File: config.mk
export PLATFORM = ihp-sg13g2
export DESIGN_NAME = exp2_unit
export DESIGN_NICKNAME = d
export VERILOG_FILES = /design/src/rtl/exp2_pkg.sv /design/src/rtl/exp2_lut.sv /design/src/rtl/exp2_unit.sv
export SDC_FILE = /design/constraint.sdc
export NUM_CORES = 2
export LEC_CHECK = 0
export BUFFER_PORTS_ARGS = -buffer_cell sg13g2_buf_1
export CAP_MARGIN = 10
export CELL_PAD_IN_SITES_DETAIL_PLACEMENT = 0
export CELL_PAD_IN_SITES_GLOBAL_PLACEMENT = 2
export CORE_MARGIN = 20
export CORE_UTILIZATION = 44
export DETAILED_ROUTE_END_ITERATION = 10
export PLACE_DENSITY = 0.88
export SLEW_MARGIN = 20
export SYNTH_ARGS = -nofsm -noshare
export SYNTH_HDL_FRONTEND = slang
export SYNTH_SLANG_ARGS = --single-unit
File: constraint.sdc
create_clock -name clk -period 10.7 [get_ports clk]
set_input_delay 0.535 -clock clk [delete_from_list [all_inputs] [get_ports clk]]
set_output_delay 0.535 -clock clk [all_outputs]
set_load 0.01 [all_outputs]
File: src/rtl/exp2_pkg.sv
// exp2_unit shared definitions: FSM states, special-case codes,
// Q-format widths, float constants and the 2^(k/16) base table.
package exp2_pkg;

    localparam int K_W    = 4;
    localparam int SEG_W  = 19;
    localparam int FRAC_W = 23;
    localparam int MAN_W  = 24;
    localparam int FIX_W  = 31;
    localparam int PROD_W = MAN_W + SEG_W;

    localparam logic [31:0] QNAN = 32'h7FC0_0000;
    localparam logic [31:0] PINF = 32'h7F80_0000;
    localparam logic [31:0] ONE  = 32'h3F80_0000;

    localparam logic [7:0] BIAS    = ONE[30:23];
    localparam logic [7:0] SAT_EXP = 8'd134;

    typedef enum logic [2:0] {
        S_IDLE,
        S_UNPACK,
        S_LOOKUP,
        S_MAC,
        S_PACK,
        S_HOLD
    } state_e;

    typedef enum logic [1:0] {
        SP_NONE,
        SP_NAN,
        SP_OVF,
        SP_UNF
    } spec_e;

    // 2^(k/16) in Q1.23, rounded to nearest; entry 16 is 2.0
    localparam logic [24:0] BASE [17] = '{
        25'd8388608,  25'd8760003,  25'd9147842,  25'd9552851,
        25'd9975792,  25'd10417458, 25'd10878679, 25'd11360319,
        25'd11863283, 25'd12388516, 25'd12937002, 25'd13509772,
        25'd14107901, 25'd14732511, 25'd15384775, 25'd16065917,
        25'd16777216
    };

endpackage

File: src/rtl/exp2_lut.sv
// exp2_unit segment ROM: fraction bits of base[k] and the
// slope base[k+1]-base[k] for the linear interpolation.
module exp2_lut
    import exp2_pkg::*;
(
    input  logic [K_W-1:0]    k_i,
    output logic [FRAC_W-1:0] base_frac_o,
    output logic [MAN_W-1:0]  slope_o
);

    logic [K_W:0] k_lo;
    logic [K_W:0] k_hi;

    assign k_lo = {1'b0, k_i};
    assign k_hi = k_lo + 5'd1;

    // base[k] always lies in [1,2): the integer bit is implied
    assign base_frac_o = FRAC_W'(BASE[k_lo]);
    assign slope_o     = MAN_W'(BASE[k_hi] - BASE[k_lo]);

endmodule

File: src/rtl/exp2_unit.sv
// 2^t for IEEE-754 single t via 16-segment linear interpolation.
// Define EXP2_ROUND_EN to round the interpolation term to nearest.
module exp2_unit
    import exp2_pkg::*;
(
    input  logic        clk,
    input  logic        rst,
    input  logic        in_valid,
    output logic        in_ready,
    input  logic [31:0] in_data,
    output logic        out_valid,
    input  logic        out_ready,
    output logic [31:0] out_data,
    output logic        ovf,
    output logic        unf
);

    state_e state_q, state_d;

    logic [31:0]       op_q;
    spec_e             spec_q, spec_d;
    logic [7:0]        n_q, n_d;
    logic [FRAC_W-1:0] f_q, f_d;
    logic [FRAC_W-1:0] bfrac_q;
    logic [MAN_W-1:0]  slope_q;
    logic [FRAC_W-1:0] mfrac_q, mfrac_d;
    logic [31:0]       data_q, data_d;
    logic              ovf_q, ovf_d;
    logic              unf_q, unf_d;

    logic [FRAC_W-1:0] lut_base;
    logic [MAN_W-1:0]  lut_slope;

    logic              sgn;
    logic [7:0]        ex;
    logic [MAN_W-1:0]  man;
    logic [FIX_W-1:0]  mag;
    logic [FIX_W-1:0]  fx;

    logic [PROD_W-1:0] prod;
    logic [MAN_W-1:0]  term;
    logic [MAN_W-1:0]  sum;

    logic signed [8:0] ebias;

    assign in_ready  = (state_q == S_IDLE);
    assign out_valid = (state_q == S_HOLD);
    assign out_data  = data_q;
    assign ovf       = ovf_q;
    assign unf       = unf_q;

    always_comb begin
        state_d = state_q;
        unique case (state_q)
            S_IDLE:   if (in_valid) state_d = S_UNPACK;
            S_UNPACK: state_d = S_LOOKUP;
            S_LOOKUP: state_d = S_MAC;
            S_MAC:    state_d = S_PACK;
            S_PACK:   state_d = S_HOLD;
            S_HOLD:   if (out_ready) state_d = S_IDLE;
            default:  state_d = S_IDLE;
        endcase
    end

    assign sgn = op_q[31];
    assign ex  = op_q[30:23];
    assign man = {1'b1, op_q[22:0]};

    // signed Q8.23: n is the floor, f the non-negative remainder
    always_comb begin
        mag = '0;
        if (ex == 8'd0) begin
            mag = '0;
        end else if (ex >= BIAS) begin
            mag = FIX_W'(man) << (ex - BIAS);
        end else if ((BIAS - ex) < 8'd24) begin
            mag = FIX_W'(man >> (BIAS - ex));
        end
        fx  = sgn ? -mag : mag;
        n_d = fx[FIX_W-1:FRAC_W];
        f_d = fx[FRAC_W-1:0];
        spec_d = SP_NONE;
        if (ex == 8'hFF && op_q[22:0] != '0) begin
            spec_d = SP_NAN;
        end else if (ex >= SAT_EXP) begin
            spec_d = sgn ? SP_UNF : SP_OVF;
        end
    end

    exp2_lut u_lut (
        .k_i         (f_q[FRAC_W-1 -: K_W]),
        .base_frac_o (lut_base),
        .slope_o     (lut_slope)
    );

    always_comb begin
        prod = PROD_W'(slope_q) * PROD_W'(f_q[SEG_W-1:0]);
`ifdef EXP2_ROUND_EN
        term = MAN_W'((prod + (PROD_W'(1) << (SEG_W - 1))) >> SEG_W);
`else
        term = MAN_W'(prod >> SEG_W);
`endif
        sum = {1'b0, bfrac_q} + term;
        // a carry out means m reached 2.0; clamp just below it
        mfrac_d = sum[MAN_W-1] ? '1 : sum[FRAC_W-1:0];
    end

    always_comb begin
        ebias  = $signed({n_q[7], n_q}) + $signed({1'b0, BIAS});
        data_d = {1'b0, ebias[7:0], mfrac_q};
        ovf_d  = 1'b0;
        unf_d  = 1'b0;
        unique case (spec_q)
            SP_NAN: data_d = QNAN;
            SP_OVF: begin
                data_d = PINF;
                ovf_d  = 1'b1;
            end
            SP_UNF: begin
                data_d = '0;
                unf_d  = 1'b1;
            end
            SP_NONE: begin
                if (ebias <= 9'sd0) begin
                    data_d = '0;
                    unf_d  = 1'b1;
                end else if (ebias >= 9'sd255) begin
                    data_d = PINF;
                    ovf_d  = 1'b1;
                end
            end
            default: data_d = '0;
        endcase
    end

    always_ff @(posedge clk) begin
        if (rst) begin
            state_q <= S_IDLE;
            op_q    <= '0;
            spec_q  <= SP_NONE;
            n_q     <= '0;
            f_q     <= '0;
            bfrac_q <= '0;
            slope_q <= '0;
            mfrac_q <= '0;
            data_q  <= '0;
            ovf_q   <= 1'b0;
            unf_q   <= 1'b0;
        end else begin
            state_q <= state_d;
            if (state_q == S_IDLE && in_valid) begin
                op_q <= in_data;
            end
            if (state_q == S_UNPACK) begin
                n_q    <= n_d;
                f_q    <= f_d;
                spec_q <= spec_d;
            end
            if (state_q == S_LOOKUP) begin
                bfrac_q <= lut_base;
                slope_q <= lut_slope;
            end
            if (state_q == S_MAC) begin
                mfrac_q <= mfrac_d;
            end
            if (state_q == S_PACK) begin
                data_q <= data_d;
                ovf_q  <= ovf_d;
                unf_q  <= unf_d;
            end
        end
    end

endmodule

# == Word level (Yosys, flattened, before mapping) ==
# Memory sizes are Yosys's and may differ from the RTL's.
# Cells that the tools add are included.
# op_classes
eq_ne,11
order_cmp,7
n_addsub,7
div_mod_pow,0
bitwise_logic,2
mux,23
mul,1
n_reduce_logical,7
shift,2
# op_table
cell,count
31-bit two-way mux,6
32-bit one-hot mux with 4 select lines,1
24-bit two-way mux,4
24-bit by 19-bit multiplier with 43-bit output,1
31-bit negator,1
24-bit by 8-bit left shift with 31-bit output,1
24-bit by 8-bit >> shifter with 31-bit output,1
23-bit by 24-bit adder with 24-bit output,1
24-bit subtractor,1
23-bit two-way mux,1
23-bit nonzero test,1
3-bit one-hot mux with 6 select lines,1
"6-bit greater-or-equal comparator, second input constant",2
"8-bit by 8-bit adder with 9-bit output, second input constant",1
"9-bit greater-or-equal comparator, second input constant",1
"9-bit by 1-bit <= comparator with 1-bit output, second input constant",1
"8-bit == test, second input constant",1
"8-bit by 7-bit greater-or-equal comparator with 1-bit output, second input constant",1
"8-bit greater-or-equal comparator, second input constant",1
8-bit zero test,1
"8-bit by 5-bit < comparator with 1-bit output, second input constant",1
"7-bit by 8-bit subtractor with 8-bit output, first input constant",1
"8-bit by 7-bit subtractor with 8-bit output, second input constant",1
"3-bit by 2-bit == test with 1-bit output, second input constant",2
other kinds (17),26
# totals
input_bits,36
ff_bits,172
latch_bits,0
memories,2
wordCells,73
romBits,1600
ram_bits,0
# memory_table
name,depth,width,rd,rd_ports_with_merged_regs,wr,line_no,text
(name not given),32,25,1,0,0,exp2_lut.sv:18,assign base_frac_o = FRAC_W'(BASE[k_lo]);
(name not given),32,25,1,0,0,exp2_lut.sv:19,assign slope_o = MAN_W'(BASE[k_hi] - BASE[k_lo]);

# == Depth between registers and ports, before layout ==
# depth
depth_word,7
mapped_depth,51
mapped_depth_nobuf,36

# == Modules after synthesis ==
# A second synthesis with hierarchy kept.
# hier_totals
cells_unflattened,5124
hier_area_um2,58491.2
# by_module_without_submodules
module,n_inst,cells_each,area_per_inst_um2
exp2_unit,1,4977,56905.6
exp2_lut,1,147,1585.6

# == Worst setup path after synthesis ==
# Ideal clock, no wire load.
# synth_path
path_kind,reg-to-reg
from,register f_q[8]
to,register mfrac_q[21]
arrival_time_ps,5028
synth_period_minus_slack_ps,5155
path_buffers,10
setup_slack_ps,5545
path_stages_with_launch,46
path_cell_list,dfrbpq_1 > buf_4 > buf_8 > nand2_1 > xnor2_1 > xnor2_1 > buf_4 > xnor2_1 > xor2_1 > mux2_1 > or4_1 > buf_2 > or2_1 > a221oi_1 > xnor2_1 > nand2_1 > a22oi_1 > nor3_2 > (+10 left out) > buf_2 > a21oi_1 > o21ai_1 > buf_2 > o21ai_1 > and2_1 > buf_2 > nor2_1 > a221oi_1 > buf_2 > a22oi_1 > nand2_2 > a21oi_2 > or4_1 > a221oi_1 > or3_1 > nand3_1 > o21ai_1
# synth_between
elab_chain_len,3
# synth_rtl
element,line_no,text
start: declaration,exp2_unit.sv:23,"logic [FRAC_W-1:0] f_q, f_d;"
start signal: assignment,exp2_unit.sv:142,f_q <= '0;
start signal: assignment,exp2_unit.sv:156,f_q <= f_d;
24-bit by 19-bit multiplier with 43-bit output,exp2_unit.sv:97,prod = PROD_W'(slope_q) * PROD_W'(f_q[SEG_W-1:0]);
23-bit by 24-bit adder with 24-bit output,exp2_unit.sv:103,"sum = {1'b0, bfrac_q} + term;"
23-bit two-way mux,exp2_unit.sv:105,mfrac_d = sum[MAN_W-1] ? '1 : sum[FRAC_W-1:0];
end signal: assignment,exp2_unit.sv:164,mfrac_q <= mfrac_d;
end: declaration,exp2_unit.sv:26,"logic [FRAC_W-1:0] mfrac_q, mfrac_d;"
# No other way between the ends.
# A chain may end at the register's enable or synchronous reset.

# == Worst setup path after layout ==
# layout_path
from,register f_q[1]
to,register mfrac_q[8]
# Same word-level chain as after synthesis.

==> results.json <==
{
  "end_kind": "flop",
  "grt_use_total_pct": 9.95,
  "numCtsBuffers": 49,
  "rows": 90,
  "stdcell_count": 4709,
  "core_um2": 118000,
  "drt-total-wl_um": 116000,
  "cp_top_family": "compound AO/OA/AOI/OAI gates",
  "path_max_fanout": 8,
  "dp.cells": 4653,
  "io_buffers": 70,
  "cp_num_buf_inv": 6,
  "numClockSinks": 167,
  "grt_antenna_before_repair": 0,
  "firstDrtPassIters": 5,
  "grt_max_degree": 17,
  "r2r_cells": 41,
  "clockRootBuffer": "buf_16",
  "criticalPathCategory": "flop to flop",
  "max_freq_mhz": 136,
  "synth_seq_cells": 167,
  "start_kind": "flop",
  "cts_hold_buf": 0,
  "area_growth_pct": 2.73,
  "slew_headroom_pct": 74.7,
  "viasPerCell": 6.21,
  "fanout_violations": 1,
  "cp.arrival_ns": 7.49,
  "setup-tns-final_ns": 0,
  "ctsResizeCount": 0,
  "min_period_over_period_pct": 68.5,
  "holdPathStages": 2,
  "route.metal4.wl_um": 3210,
  "diodes": 0,
  "vias": 29300,
  "antenna_left": 0,
  "hold_viol_final": 0,
  "clk_latency_ns": 0.30,
  "rsz0062_at_grt": "no",
  "drive_gt1_share_pct": 1.66,
  "drc": 0,
  "worst_ep_required_time_ns": 10.86,
  "ir_worst_vdd_mv": 2.12,
  "grt_pass1_wl_um": 183000,
  "hold_path_class": "flop to flop",
  "htree_num_levels": 5,
  "critPathMostFrequentCell": "o21ai_1",
  "gp_congestion": 0.499,
  "yosysSeqAreaShare_pct": 15.5,
  "status": "complete, but fails checks",
  "finalSetupViolations": 0,
  "die-height_um": 386,
  "dp_hpwl_um": 96700,
  "critPathSlowestCell": "nand4_1",
  "r2r_start": "f_q[1]$_SDFFE_PP0P_",
  "cp_slowest_stage_delay_ns": 0.34,
  "hold_end": "out_data[15]$_SDFFE_PP0P_",
  "yosysUniqueCellTypes": 42,
  "routed-wl-metal3_um": 52500,
  "power.leakage_nw": 4130,
  "r2r_end": "mfrac_q[8]$_SDFFE_PP0P_",
  "clk_pin_slew_ns": 0.02,
  "nWellTaps": 0,
  "powerDensity_nw_per_um2": 41.3,
  "wl_metal2_um": 60500,
  "yosys_warnings": 1,
  "hp-start": "out_data[15]$_SDFFE_PP0P_",
  "cts_setup_buffers": 0,
  "initial_core_util_pct": 44.9,
  "io_pins": 72,
  "cts_tree": "built",
  "syn_avg_cell_area_um2": 11.5,
  "wl_per_cell_um": 24.7,
  "finalMaxSlewViolations": 0,
  "grt_pass1_vias": 28800,
  "finalClockSkew_ns": 0.0127,
  "die_x_um": 386,
  "grt_overflow": 0,
  "fin_crit_ns": 7.33,
  "ff2ff_setup_slack_ns": 3.37,
  "tightest_slew_ns": 0.635,
  "cts.path.max_buffers": 3,
  "violations": "fanout limit",
  "maxCapViolCount": 0,
  "netlist_area_um2": 52700,
  "drt_iter0_drc": 1527,
  "nets": 4740,
  "syn_inst": 4588,
  "die_area_um2": 149000
}
## worst reg2reg max path: cells and delay by family (launching register included)
| family | cells | stage delay (ns) |
|---|---|---|
| simple gates | 8 | 1.31 |
| flops | 1 | 0.26 |
| xor+xnor | 10 | 1.76 |
| compound gates | 17 | 2.66 |
| buf+inv | 6 | 1.21 |
## flip-flops by register name (all words and copies together) (netlist names), 3 cells and up
name,flops
op_q,32
mfrac_q,23
state_q,3
n_q,8
f_q,23
out_data,31
slope_q,20
bfrac_q,23
## cells by family after synthesis
logic type / after synthesis / synth area share (%)
other cells: 2 / 0.0275
simple gates: 1923 / 30.1
xor+xnor: 713 / 19.6
buf+inv: 635 / 10.7
compound gates: 1054 / 20.0
mux: 94 / 3.99
flops: 167 / 15.5
## area by class of cell
cell class	count	area (µm²)
repair buffers	400	2900
clock inverters	7	38.1
flip-flops and latches	167	8180
clock buffers	49	2220
fillers	7585	63400
inverters	134	731
multi-input cells	3784	38900
tie cells	168	1220
## worst max-delay path by stage
stage | startpoint | end | slack (ns) | cells past startpoint
global placement | slope_q[2]$_SDFFE_PP0P_ | mfrac_q[1]$_SDFFE_PP0P_ | 3.47 | 41
finish | f_q[1]$_SDFFE_PP0P_ | mfrac_q[8]$_SDFFE_PP0P_ | 3.37 | 41
global route | slope_q[8]$_SDFFE_PP0P_ | mfrac_q[0]$_SDFFE_PP0P_ | 2.50 | 39
floorplan | f_q[8]$_SDFFE_PP0P_ | mfrac_q[21]$_SDFFE_PP0P_ | 5.55 | 45
CTS | slope_q[8]$_SDFFE_PP0P_ | mfrac_q[8]$_SDFFE_PP0P_ | 3.30 | 39
detailed placement | slope_q[2]$_SDFFE_PP0P_ | mfrac_q[8]$_SDFFE_PP0P_ | 3.32 | 41
## synthesized netlist by cell type, drive strengths merged
cell / count / area (µm²)
mux2: 74 / 1340
nand2: 835 / 6080
nand4: 91 / 991
xnor2: 546 / 7930
a21o: 88 / 1120
xor2: 167 / 2420
nor3: 82 / 773
o21ai: 407 / 3690
tiehi: 1 / 7.26
nor4: 11 / 131
nand3b: 15 / 191
a22oi: 124 / 1350
and2: 116 / 1050
inv: 134 / 731
a221oi: 75 / 1090
and4: 9 / 131
or4: 8 / 116
or3: 19 / 241
nand3: 116 / 1050
tielo: 1 / 7.26
mux4: 20 / 762
buf: 501 / 4930
dfrbpq: 167 / 8180
and3: 28 / 356
or2: 88 / 798
nor2: 359 / 2620
nand2b: 84 / 767
a21oi: 360 / 3320
nor2b: 62 / 570
## cell usage in the layout, fill, tap and decap left out, drive strengths merged
cell type	n
or3	19
or2	88
nand2b	84
a22oi	124
a21oi	360
and4	9
nand4	91
mux2	74
tielo	1
mux4	20
and3	28
a21o	88
xor2	167
buf	449
nand3b	15
and2	116
dfrbpq	167
xnor2	546
or4	8
tiehi	167
o21ai	407
a221oi	75
nor2b	62
nor3	82
nand2	835
inv	141
nand3	116
nor4	11
nor2	359
## report_power, final
| part | internal, mW | switching (mW) | total [mW] |
|---|---|---|---|
| Combinational | 0.130 | 0.241 | 0.371 |
| Clock | 0.665 | 0.260 | 0.928 |
| Sequential | 0.899 | 0.0375 | 0.937 |
## stage by stage
stage / hold slack [ns] / util [%] / power (mW) / cell area [µm²] / setup WS [ns]
finish: 0.291 / 46.1 / 2.24 / 54200 / 3.37
global route: 0.310 / 46.1 / 2.32 / 54200 / 2.50
CTS: 0.292 / 46.1 / 2.24 / 54200 / 3.30
detailed placement: 0.284 / 44.2 / 1.31 / 51900 / 3.32
global placement: 0.283 / 44.2 / 1.31 / 51900 / 3.47
floorplan: 0.267 / - / 1.23 / 54000 / 5.55
## layer usage
metal,vias to the layer above,global-route usage [%],share of wire [%]
Metal1,15400,-,-
Metal2,13300,24.1,52
Metal3,544,16.4,45
Metal4,4,0.00845,2.8
Metal5,-,0,0.0077
Power figures use the tool's default switching activity.
